[src/rtl/ram_prg_arbiter_if.sv]
// Simple single-port RAM style bus shared by the core side and the RAM side
// of ram_prg_arbiter.
interface ram_prg_arbiter_if #(
  parameter int unsigned ADDR_W = 8,
  parameter int unsigned DATA_W = 8
);
  logic              read;
  logic              write;
  logic [ADDR_W-1:0] addr;
  logic [DATA_W-1:0] wdata;
  logic [DATA_W-1:0] rdata;

  modport master (output read, output write, output addr, output wdata, input rdata);
  modport slave  (input read, input write, input addr, input wdata, output rdata);
endinterface

[src/rtl/ram_prg_arbiter.sv]
// Arbitrates the TinyRAM port between the core bus and the serial programming
// loader; halts the core while a loading session is active.
module ram_prg_arbiter #(
  parameter int unsigned SYNC_STAGES = 2,
  parameter int unsigned ADDR_W      = 8,
  parameter int unsigned DATA_W      = 8
) (
  input  logic                     clk,
  input  logic                     nreset,
  input  logic                     prg,
  input  logic                     ser_din,
  input  logic                     ser_clk,
  input  logic                     ser_latch,
  ram_prg_arbiter_if.slave         core,
  ram_prg_arbiter_if.master        ram,
  output logic                     core_halt,
  output logic                     prg_busy,
  output logic [7:0]               prg_count,
  output logic [7:0]               prg_csum,
  output logic                     prg_err
);

  localparam int unsigned WORD_W = ADDR_W + DATA_W;

  typedef enum logic [1:0] {RUN, DRAIN, LOAD, RELEASE} state_t;

  state_t                          state;
  logic [SYNC_STAGES-1:0][3:0]     sync_q;
  logic                            din_s, sclk_s, latch_s, prg_s;
  logic                            sclk_prev, latch_prev;
  logic                            shift_edge, latch_edge;
  logic [WORD_W-1:0]               shreg;
  logic [WORD_W-1:0]               pend_word;
  logic                            pending;
  logic                            busy_q;
  logic                            wr_q;
  logic [ADDR_W-1:0]               addr_q;
  logic [DATA_W-1:0]               data_q;

  assign {prg_s, latch_s, sclk_s, din_s} = sync_q[SYNC_STAGES-1];
  assign shift_edge = sclk_s & ~sclk_prev;
  assign latch_edge = latch_s & ~latch_prev;

  always_ff @(posedge clk or negedge nreset) begin
    if (!nreset) begin
      state      <= RUN;
      sync_q     <= '0;
      sclk_prev  <= 1'b0;
      latch_prev <= 1'b0;
      shreg      <= '0;
      pend_word  <= '0;
      pending    <= 1'b0;
      busy_q     <= 1'b0;
      wr_q       <= 1'b0;
      addr_q     <= '0;
      data_q     <= '0;
      prg_count  <= '0;
      prg_csum   <= '0;
      prg_err    <= 1'b0;
    end else begin
      sync_q     <= {sync_q[SYNC_STAGES-2:0], {prg, ser_latch, ser_clk, ser_din}};
      sclk_prev  <= sclk_s;
      latch_prev <= latch_s;
      wr_q       <= 1'b0;

      case (state)
        RUN: begin
          if (prg_s) begin
            state  <= DRAIN;
            busy_q <= 1'b1;
          end
        end
        DRAIN: begin
          prg_err   <= 1'b0;
          prg_count <= '0;
          prg_csum  <= '0;
          shreg     <= '0;
          state     <= LOAD;
        end
        LOAD: begin
          if (shift_edge) shreg <= {shreg[WORD_W-2:0], din_s};
          if (pending && !wr_q) begin
            wr_q      <= 1'b1;
            addr_q    <= pend_word[WORD_W-1 -: ADDR_W];
            data_q    <= pend_word[DATA_W-1:0];
            pending   <= 1'b0;
            prg_count <= prg_count + 8'd1;
            prg_csum  <= prg_csum + 8'(pend_word[DATA_W-1:0]);
          end
          // A latch arriving together with prg falling still gets written
          // before the session closes, so it also blocks the exit.
          if (latch_edge) begin
            pend_word <= shreg;
            pending   <= 1'b1;
          end
          if (!prg_s && !pending && !wr_q && !latch_edge) state <= RELEASE;
        end
        RELEASE: begin
          state  <= RUN;
          busy_q <= 1'b0;
        end
        default: state <= RUN;
      endcase

      if (latch_edge && state != LOAD) prg_err <= 1'b1;
    end
  end

  always_comb begin
    if (state == RUN) begin
      ram.read  = core.read;
      ram.write = core.write;
      ram.addr  = core.addr;
      ram.wdata = core.wdata;
    end else begin
      ram.read  = 1'b0;
      ram.write = wr_q;
      ram.addr  = addr_q;
      ram.wdata = data_q;
    end
  end

  assign core.rdata = ram.rdata;
  assign core_halt  = busy_q;
  assign prg_busy   = busy_q;

endmodule

[src/flat_wrapper.sv]
// flat-port wrapper written by rule: the top's interface ports become plain ports
module ram_prg_arbiter_flat 
#(
  parameter int unsigned SYNC_STAGES = 2,
  parameter int unsigned ADDR_W      = 8,
  parameter int unsigned DATA_W      = 8
)
  (clk, nreset, prg, ser_din, ser_clk, ser_latch, core_halt, prg_busy, prg_count, prg_csum, prg_err, core_read, core_write, core_addr, core_wdata, core_rdata, ram_read, ram_write, ram_addr, ram_wdata, ram_rdata);
  ram_prg_arbiter_if #(.ADDR_W(ADDR_W), .DATA_W(DATA_W)) core_i ();
  ram_prg_arbiter_if #(.ADDR_W(ADDR_W), .DATA_W(DATA_W)) ram_i ();
  input  logic clk;
  input  logic nreset;
  input  logic prg;
  input  logic ser_din;
  input  logic ser_clk;
  input  logic ser_latch;
  output logic core_halt;
  output logic prg_busy;
  output logic [7:0] prg_count;
  output logic [7:0] prg_csum;
  output logic prg_err;
  input wire logic [$bits(core_i.read)-1:0] core_read;
  input wire logic [$bits(core_i.write)-1:0] core_write;
  input wire logic [$bits(core_i.addr)-1:0] core_addr;
  input wire logic [$bits(core_i.wdata)-1:0] core_wdata;
  output wire logic [$bits(core_i.rdata)-1:0] core_rdata;
  output wire logic [$bits(ram_i.read)-1:0] ram_read;
  output wire logic [$bits(ram_i.write)-1:0] ram_write;
  output wire logic [$bits(ram_i.addr)-1:0] ram_addr;
  output wire logic [$bits(ram_i.wdata)-1:0] ram_wdata;
  input wire logic [$bits(ram_i.rdata)-1:0] ram_rdata;
  assign core_i.read = core_read;
  assign core_i.write = core_write;
  assign core_i.addr = core_addr;
  assign core_i.wdata = core_wdata;
  assign core_rdata = core_i.rdata;
  assign ram_read = ram_i.read;
  assign ram_write = ram_i.write;
  assign ram_addr = ram_i.addr;
  assign ram_wdata = ram_i.wdata;
  assign ram_i.rdata = ram_rdata;
  ram_prg_arbiter #(.SYNC_STAGES(SYNC_STAGES), .ADDR_W(ADDR_W), .DATA_W(DATA_W)) u_core (.clk(clk), .nreset(nreset), .prg(prg), .ser_din(ser_din), .ser_clk(ser_clk), .ser_latch(ser_latch), .core(core_i), .ram(ram_i), .core_halt(core_halt), .prg_busy(prg_busy), .prg_count(prg_count), .prg_csum(prg_csum), .prg_err(prg_err));
endmodule
[config.mk]
export PLATFORM = asap7
export DESIGN_NAME = ram_prg_arbiter_flat
export DESIGN_NICKNAME = d
export VERILOG_FILES = /design/src/rtl/ram_prg_arbiter_if.sv /design/src/rtl/ram_prg_arbiter.sv /design/src/flat_wrapper.sv
export SDC_FILE = /design/constraint.sdc
export NUM_CORES = 1
export LEC_CHECK = 0
export BUFFER_PORTS_ARGS = -buffer_cell BUFx2_ASAP7_75t_R
export CAP_MARGIN = 10
export CELL_PAD_IN_SITES_DETAIL_PLACEMENT = 2
export CELL_PAD_IN_SITES_GLOBAL_PLACEMENT = 2
export CORE_MARGIN = 2
export CORE_UTILIZATION = 42
export CORNER = TC
export DETAILED_ROUTE_END_ITERATION = 10
export HOLD_SLACK_MARGIN = 2.0
export MAX_ROUTING_LAYER = M5
export PLACE_DENSITY_LB_ADDON = 0.1
export SLEW_MARGIN = 20
export SYNTH_ARGS = -nofsm -noshare
export SYNTH_HDL_FRONTEND = slang
export SYNTH_SLANG_ARGS = --single-unit
[constraint.sdc]
# times in ps, capacitances in fF
create_clock -name clk -period 450 [get_ports clk]
set_input_delay 90 -clock clk [delete_from_list [all_inputs] [get_ports clk]]
set_output_delay 90 -clock clk [all_outputs]
set_load 0.5 [all_outputs]
Word-level counts from Yosys, hierarchy flattened
Index checks and enable logic that the tools add are counted.
{"block": "classes", "reduce_logical": 21, "n_bitwise": 4, "muxes": 21, "eq_ne": 8, "add_sub_neg": 2}
{"cell": "two-way mux 8 bit", "count": 4}
{"cell": "case mux 16 bit (2 select lines)", "count": 1}
{"cell": "case mux 8 bit (2 select lines)", "count": 2}
{"cell": "two-way mux 16 bit", "count": 1}
{"cell": "AND reduction 2 bit", "count": 7}
{"cell": "two-way mux 1 bit", "count": 9}
{"cell": "adder 8 x 1 -> 8 bit, second input constant", "count": 1}
{"cell": "adder 8 bit", "count": 1}
{"cell": "inequality test 2 x 1 -> 1 bit, second input constant", "count": 4}
{"cell": "case mux 2 bit (4 select lines)", "count": 1}
{"cell": "nonzero test 2 bit", "count": 4}
{"cell": "logical AND 1 bit", "count": 5}
{"cell": "equality test 2 bit, second input constant", "count": 2}
{"cell": "zero test 1 bit", "count": 4}
{"cell": "two-way mux 2 bit", "count": 2}
{"cell": "AND 1 bit", "count": 2}
{"cell": "equality test 2 x 1 -> 1 bit, second input constant", "count": 1}
{"cell": "zero test 2 bit", "count": 1}
{"cell": "inequality test 2 bit, second input constant", "count": 1}
{"cell": "inverter 1 bit", "count": 2}
{"cell": "case mux 1 bit (2 select lines)", "count": 1}
{"block": "totals", "out_inout_bits": 45, "elab_cells": 71, "register_bits": 80}

Logic depth before layout (Yosys ltp)
Gate-level depths: netlist of run 1.
{"block": "logic_depth", "word_depth": 6, "mapped_depth": 8, "depth_no_buf": 8}

Least setup slack after synthesis of run 1
Ideal clock, no wire load.
{"block": "synth_path", "path_type": "register to register", "start": "register u_core.pend_word[1]", "end": "register u_core.prg_csum[6]", "path_stages_with_launch": 9, "synth_period_minus_slack_ps": 298.2, "path_buffers": 0, "setup_ps": 19.0, "arrival_ps": 279.2, "t_required_ps": 431.0, "setup_slack_ps": 151.8, "cell_sequence": "DFFASRHQNx1 -> INVx1 -> FAx1 -> MAJx3 -> OA221x2 -> AOI211x1 -> XNOR2x2 -> OAI21x1 -> AO21x1"}
{"block": "synth_via", "elab_chain_len": 3}
{"element": "start: declaration", "line": "ram_prg_arbiter.sv:33", "text": "logic [WORD_W-1:0] pend_word;"}
{"element": "start signal: assignment", "line": "ram_prg_arbiter.sv:93", "text": "pend_word <= shreg;"}
{"element": "adder 8 bit", "line": "ram_prg_arbiter.sv:88", "text": "prg_csum <= prg_csum + 8'(pend_word[DATA_W-1:0]);"}
{"element": "two-way mux 8 bit", "line": "ram_prg_arbiter.sv:82", "text": "if (pending && !wr_q) begin"}
{"element": "case mux 8 bit (2 select lines)", "line": "ram_prg_arbiter.sv:66", "text": "case (state)"}
{"element": "end signal: assignment", "line": "ram_prg_arbiter.sv:88"}
{"element": "end: declaration", "line": "ram_prg_arbiter.sv:19", "text": "output logic [7:0] prg_csum,"}
No other way between the ends. The select of a mux whose other input is x is not followed.
A chain may end at the register's enable or synchronous reset.

Final worst setup path of run 1
{"block": "layout_path", "start": "register u_core.state[0]", "end": "output port ram_wdata[0]"}
{"block": "layout_via", "elab_chain_len": 2}
{"element": "start: declaration", "line": "ram_prg_arbiter.sv:27", "text": "state_t state;"}
{"element": "start signal: assignment", "line": "ram_prg_arbiter.sv:46", "text": "state <= RUN;"}
{"element": "start signal: assignment", "line": "ram_prg_arbiter.sv:69", "text": "state <= DRAIN;"}
{"element": "start signal: assignment", "line": "ram_prg_arbiter.sv:78", "text": "state <= LOAD;"}
{"element": "zero test 2 bit", "line": "ram_prg_arbiter.sv:110", "text": "if (state == RUN) begin"}
{"element": "two-way mux 8 bit", "line": "ram_prg_arbiter.sv:110"}
{"element": "end: declaration", "line": "flat_wrapper.sv:30", "text": "output wire logic [$bits(ram_i.wdata)-1:0] ram_wdata;"}
No other way between the ends.

==> results_dict.tcl, run 1 <==
set metrics [dict create \
    synthFlopType "DFFASRHQNx1" \
    clk_pin_slew_worst_paths_ps 26 \
    route.m3.wl_microns 616 \
    hold_viol 0 \
    clock_sinks 80 \
    num-fill-cells 877 \
    r2r_slack_ps 91 \
    drt_iter0_markers 51 \
    holdBufCountCts 0 \
    cts_tree "built" \
    wl_m2_microns 498 \
    holdCritStartpoint "ser_latch" \
    power_frac_clock_pct 14.6 \
    hp-class "in -> reg" \
    yosysSeqAreaShare_pct 52.8 \
    pwr-share-comb_pct 46.5 \
    io_pins 77 \
    cellInternalPower_mw 0.541 \
    core_area_sq_um 132 \
    crit_fanout 31 \
    slew_viol_final 0 \
    die_w_microns 15.7 \
    p_switching_mw 0.367 \
    wl_m4_microns 71 \
    grt_use_total_pct 8.18 \
    peakVddDrop_uv 3520 \
    wl_microns 1240 \
    drc_errors 0 \
    design_power_total_mw 0.908 \
    final.setup_skew_ps 4.93 \
    r2r-start "u_core.state[1]" \
    path_buf_inv 1 \
    rsz0062_at_grt "no" \
    start_util_pct 43.6 \
    status "complete, no violations" \
    grt_max_degree 47 \
    finalNetCount 520 \
    via_per_inst 6.46 \
    p_leak_nw 41.2 \
    wl_per_cell_microns 2.16 \
    synth_cells 364 \
    cts_setup_buffers 0 \
    hpwl_microns 909 \
    grt-ovfl-total 0 \
    die_y_microns 15.7 \
    max-cap-violations 0 \
    worstHoldEndpoint "u_core.sync_q[2]" \
    pwr-share-seq_pct 38.9 \
    final.min_clock_period_ps 428 \
    synth-async-reset-ratio_pct 100 \
    p_per_area_nw_per_um2 13500 \
    fmax_ghz 2.34 \
    max_slew.worst_pin.slew_ps 179 \
    yosysUniqueCellTypes 38 \
    cts_resized 0 \
    htree_num_levels 3 \
    ant_nets 0 \
    whs_path_depth 1 \
    fin_crit_sh_pct 95.1 \
    setup_viol 0 \
    startpoint_type "flip-flop" \
    vias 3721 \
    reg2regPathDepth 6 \
    dr.pass1.iters 3 \
    grt_pass1_vias 3785 \
    area.growth.synth_to_final_pct 17.3 \
    crit_required_ps 360 \
    syn_area_sq_um 57.4 \
    p_sw_share_pct 40.4 \
    dieArea_sq_um 246 \
    critPathTopFamily "simple AND/OR/NAND/NOR gates" \
    cp_slowest_cell "DFFASRHQNx1" \
    clk_latency_ps 65 \
    holdWs_ps 22.8 \
    critPathKind "reg -> out" \
    slew_headroom_pct 44.0 \
    numCtsBuffers 9 \
    cpPeakStageDelay_ps 98 \
    gp_congestion 0.582 \
    portBuffers 60 \
    cp.arrival_ps 338 \
    syn_area_per_cell_sq_um 0.158 \
    postSynthRegisterBits 80 \
    cts-root-buf "BUFx4" \
    rows 42 \
    crit_chain "AND2x2 -> NOR2x1 -> AO21x1 -> BUFx2" \
    drive_gt1_share_pct 27.4 \
    tns_ps 0 \
    cp-end-kind "output port" \
    cts_buffer_depth 2 \
    reg2reg_to "u_core.prg_count[7]" \
    grt_pass1_wl_microns 1990 \
    antenna_cells 0 \
    yosys_warnings 1 \
]
cell usage after synthesis, types with 3 or more instances:
cell	number	area share, %
OR3x1	8	1.2
XNOR2x2	3	0.84
DFFASRHQNx1	80	53
MAJx2	3	0.69
AOI21x1	31	6.3
AND2x2	21	3.2
AO21x1	36	5.5
INVx1	31	2.4
NAND2x1	12	1.8
OA21x2	11	2.0
BUFx2	24	3.0
OAI22x1	17	4.3
AND3x1	26	4.0
NOR2x1	18	2.7
OR2x2	3	0.46
BUFx3	6	0.91
OAI21x1	9	1.8
cells in the final DEF (no fill, tap or decap), types with 3 or more instances in the layout:
master,count
OAI21x1,9
XNOR2x2,3
TIEHIx1,80
DFFASRHQNx1,80
AND2x2,21
OR3x1,8
BUFx2,61
OR2x2,3
OA21x2,11
BUFx4,9
INVx3,4
NAND2x1,12
BUFx3,4
AO21x1,36
AOI21x1,31
AND3x1,26
OAI22x1,17
INVx1,31
MAJx2,3
NOR2x1,18
flip-flops by register name, summed over array words and instances (netlist names), 2 cells and up:
name	cells
u_core.sync_q	4
u_core.prg_csum	8
u_core.shreg	16
u_core.prg_count	8
u_core.state	2
u_core.addr_q	8
u_core.data_q	8
u_core.pend_word	16
area by class of cell:
| class | count | area, sq um | area share, % |
|---|---|---|---|
| Timing Repair Buffer | 65 | 4.87 | 7.23 |
| Sequential cell | 80 | 30.3 | 45.0 |
| Multi-Input combinational cell | 218 | 23.1 | 34.2 |
| Clock inverter | 4 | 0.335 | 0.498 |
| Clock buffer | 12 | 1.34 | 1.99 |
| Tap cell | 84 | 2.45 | 3.64 |
| Inverter | 33 | 1.49 | 2.21 |
| Tie cell | 80 | 3.50 | 5.19 |
worst max path at each step:
stage | from | end | cells after the start
final | u_core.state[0] | ram_wdata[0] | 4
after global routing | u_core.state[0] | ram_wdata[4] | 4
after CTS | u_core.state[0] | ram_wdata[4] | 4
after detailed placement | u_core.state[1] | u_core.prg_count[7] | 6
after global placement | u_core.state[1] | u_core.prg_count[7] | 6
after floorplan | u_core.pend_word[1] | u_core.prg_csum[6] | 8
kinds of logic (layout without fill, tap and decap cells):
kind of cell | Yosys count | in the layout | synth area share [%]
compound gates | 112 | 112 | 22.2
xor+xnor | 7 | 7 | 2.01
fa+ha+maj | 5 | 5 | 1.29
buf+inv | 65 | 114 | 7.01
flops | 80 | 80 | 52.8
other cells | 1 | 80 | 0.0761
simple gates | 94 | 94 | 14.6
worst register-to-register path, stage delays in order (launching register included):
cell	delay [ps]
DFFASRHQNx1	87
INVx2	29
NAND2x2	23
OR3x1	75
INVx3	71
AND4x1	44
AO21x1	17
through the flow:
step | utilization [%] | area, sq um | cells | worst slack, ps
2_1_floorplan | - | 60.9 | 443 | 152
3_3_place_gp | 49.9 | 65.7 | 560 | 98.8
3_5_place_dp | 49.9 | 65.7 | 560 | 91.9
4_1_cts | 51.2 | 67.4 | 576 | 25.5
5_1_grt | 51.2 | 67.4 | 576 | 6.20
6_report | 51.2 | 67.4 | 576 | 22.0
power by group through the flow:
stage | registers (mW) | logic (mW) | clock network [mW]
2_1_floorplan | 0.326 | 0.372 | 0
3_3_place_gp | 0.358 | 0.419 | 0
3_5_place_dp | 0.360 | 0.427 | 0
4_1_cts | 0.354 | 0.428 | 0.135
5_1_grt | 0.360 | 0.449 | 0.141
6_report | 0.353 | 0.422 | 0.133
routing by layer:
layer	part of all wire (%)	vias to the layer above	track usage (%)
M1	-	1379	-
M2	40	2136	13.7
M3	50	152	12.8
M4	5.7	54	1.60
M5	4.6	0	2.38
M6	0	0	-
M7	0	-	-
No activity file was read; power rests on OpenSTA's default activity.
==> run 2, diff against run 1 <==
- ABC_AREA: not set -> 1
- CORE_UTILIZATION: 42 -> 41
- clock period: 450 -> 540 ps (I/O delays scaled with it)
==> results_dict.tcl, run 2 <==
set metrics [dict create \
    finalNetCount 544 \
    cts_tree "built" \
    yosysTopAreaCellShare_pct 52.8 \
    yosysUniqueCellTypes 32 \
    io_pins 77 \
    vias 3630 \
    holdBufCountCts 0 \
    grt_pass1_vias 3687 \
    hold_viol 0 \
    synthTopCellsByCount "80 x DFFASRHQNx1, 54 x INVx1, 53 x NOR2x1" \
    cp.arrival_ps 324 \
    final_cell_mix "80 x DFFASRHQNx1, 80 x TIEHIx1, 61 x BUFx2, 54 x INVx1, 53 x NOR2x1" \
    clock_sinks 80 \
    critPathKind "reg -> out" \
    yosysSeqAreaShare_pct 52.8 \
    dieArea_sq_um 251 \
    max_slew.worst_pin.slew_ps 167 \
    yosys.area.top_type "DFFASRHQNx1" \
    clk_latency_ps 64 \
    rsz0062_at_grt "no" \
    cp-end-kind "output port" \
    synthTopCellsByArea "DFFASRHQNx1 53%, NOR2x1 8.1%, AO21x1 6.2%" \
    crit_fanout 36 \
    slew_headroom_pct 47.8 \
    antenna_cells 0 \
    gp_congestion 0.586 \
    cts_resized 0 \
    start_util_pct 42.0 \
    wl_m4_microns 83 \
    clk_pin_slew_worst_paths_ps 25 \
    synth_cells 381 \
    core_area_sq_um 137 \
    ant_nets 0 \
    cts-root-buf "BUFx4" \
    numCtsBuffers 9 \
    grt-ovfl-total 0 \
    holdWs_ps 41.3 \
    yosys.cell_count.top_type "DFFASRHQNx1" \
    peakVddDrop_uv 2540 \
    via_per_inst 6.03 \
    area.growth.synth_to_final_pct 18.7 \
    die_w_microns 15.8 \
    route.m3.wl_microns 573 \
    drive_gt1_share_pct 24.2 \
    yosys_warnings 1 \
    synth-async-reset-ratio_pct 100 \
    wl_per_cell_microns 1.98 \
    grt_use_total_pct 7.82 \
    tns_ps 0 \
    htree_num_levels 3 \
    hp-class "in -> reg" \
    wl_microns 1190 \
    startpoint_type "flip-flop" \
    fin_crit_sh_pct 80.0 \
    status "complete, no violations" \
    drt_iter0_markers 84 \
    syn_area_per_cell_sq_um 0.151 \
    final.setup_skew_ps 4.12 \
    cts_buffer_depth 2 \
    postSynthRegisterBits 80 \
    grt_pass1_wl_microns 1900 \
    dr.pass1.iters 2 \
    drc_errors 0 \
    highest_layer "M5" \
    slew_viol_final 0 \
    setup_viol 0 \
    hpwl_microns 891 \
    portBuffers 60 \
    final.min_clock_period_ps 432 \
    rows 43 \
    cts_setup_buffers 0 \
    crit_required_ps 432 \
    grt_max_degree 58 \
    fmax_ghz 2.32 \
    syn_area_sq_um 57.4 \
    max-cap-violations 0 \
    synthFlopType "DFFASRHQNx1" \
    wl_m2_microns 490 \
    die_y_microns 15.8 \
    p_per_area_nw_per_um2 7960 \
    largest_registers "u_core.pend_word: 16 flops, u_core.shreg: 16 flops" \
    p_leak_nw 45.2 \
]
run 2: changes by cell type after synthesis, sizes merged, moves of 6 or more:
cell   change
NAND2      +8
INV       +24
AO22      +17
BUF       -10
OAI22     -14
NOR2      +36
AND3      -21
AOI21     -10
OA21       -6
run 2: logic make-up after synthesis:
| logic type | synth area share [%] |
|---|---|
| AO/OA/AOI/OAI | 20.4 |
| adder cells (fa/ha/maj) | 0.355 |
| flip-flops | 52.8 |
| AND/OR/NAND/NOR | 17.3 |
| other | 0.0762 |
| buffers and inverters | 7.46 |
| XOR/XNOR | 1.68 |
run 2: worst max-delay path: stages (launching register included):
cell,delay (ps)
DFFASRHQNx1,83
AND2x2,86
NOR2x1,29
AO21x1,27
BUFx2,20
run 2: area by class of cell:
cell class	instances	area, sq um
Clock buffer	13	1.57
Clock inverter	3	0.262
Fill cell	917	68.5
Inverter	57	2.61
Multi-Input combinational cell	221	22.8
Sequential cell	80	30.3
Tap cell	86	2.51
Tie cell	80	3.50
Timing Repair Buffer	62	4.61
run 2: stage by stage:
step / setup WS [ps] / power, mW / instance area, sq um / std cells / utilization, %
2_1_floorplan: 231 / 0.376 / 60.9 / 460 / -
3_3_place_gp: 183 / 0.430 / 66.3 / 586 / 48.5
3_5_place_dp: 177 / 0.434 / 66.3 / 586 / 48.5
4_1_cts: 103 / 0.550 / 68.2 / 602 / 49.9
5_1_grt: 87.8 / 0.569 / 68.2 / 602 / 49.9
6_report: 108 / 0.542 / 68.2 / 602 / 49.9
run 2: routing by layer:
metal | GRT usage [%] | up-vias
M3 | 12.0 | 140
M1 | - | 1392
M7 | - | -
M6 | - | 0
M4 | 2.13 | 43
M5 | 2.21 | 0
M2 | 13.0 | 2055
run 2: report_power, final:
| group | switching (mW) | internal [mW] | total, mW |
|---|---|---|---|
| Combinational | 0.129 | 0.0985 | 0.228 |
| Sequential | 0.0295 | 0.167 | 0.196 |
| Clock | 0.0619 | 0.0562 | 0.118 |
| Total | 0.221 | 0.322 | 0.542 |
run 2: final timing paths:
path                                   from             endpoint  slack, ps  depth (start not counted)
max reg2reg                 u_core.state[0]  u_core.prg_count[6]        177                          8
max                         u_core.state[1]          ram_addr[3]        108                          4
min reg2reg                u_core.sync_q[0]         u_core.din_s         45                          1
max in group asynchronous            nreset    u_core.latch_prev        377                          2
min in group asynchronous            nreset     u_core.addr_q[5]         55                          1
min                               ser_latch     u_core.sync_q[2]         41                          1
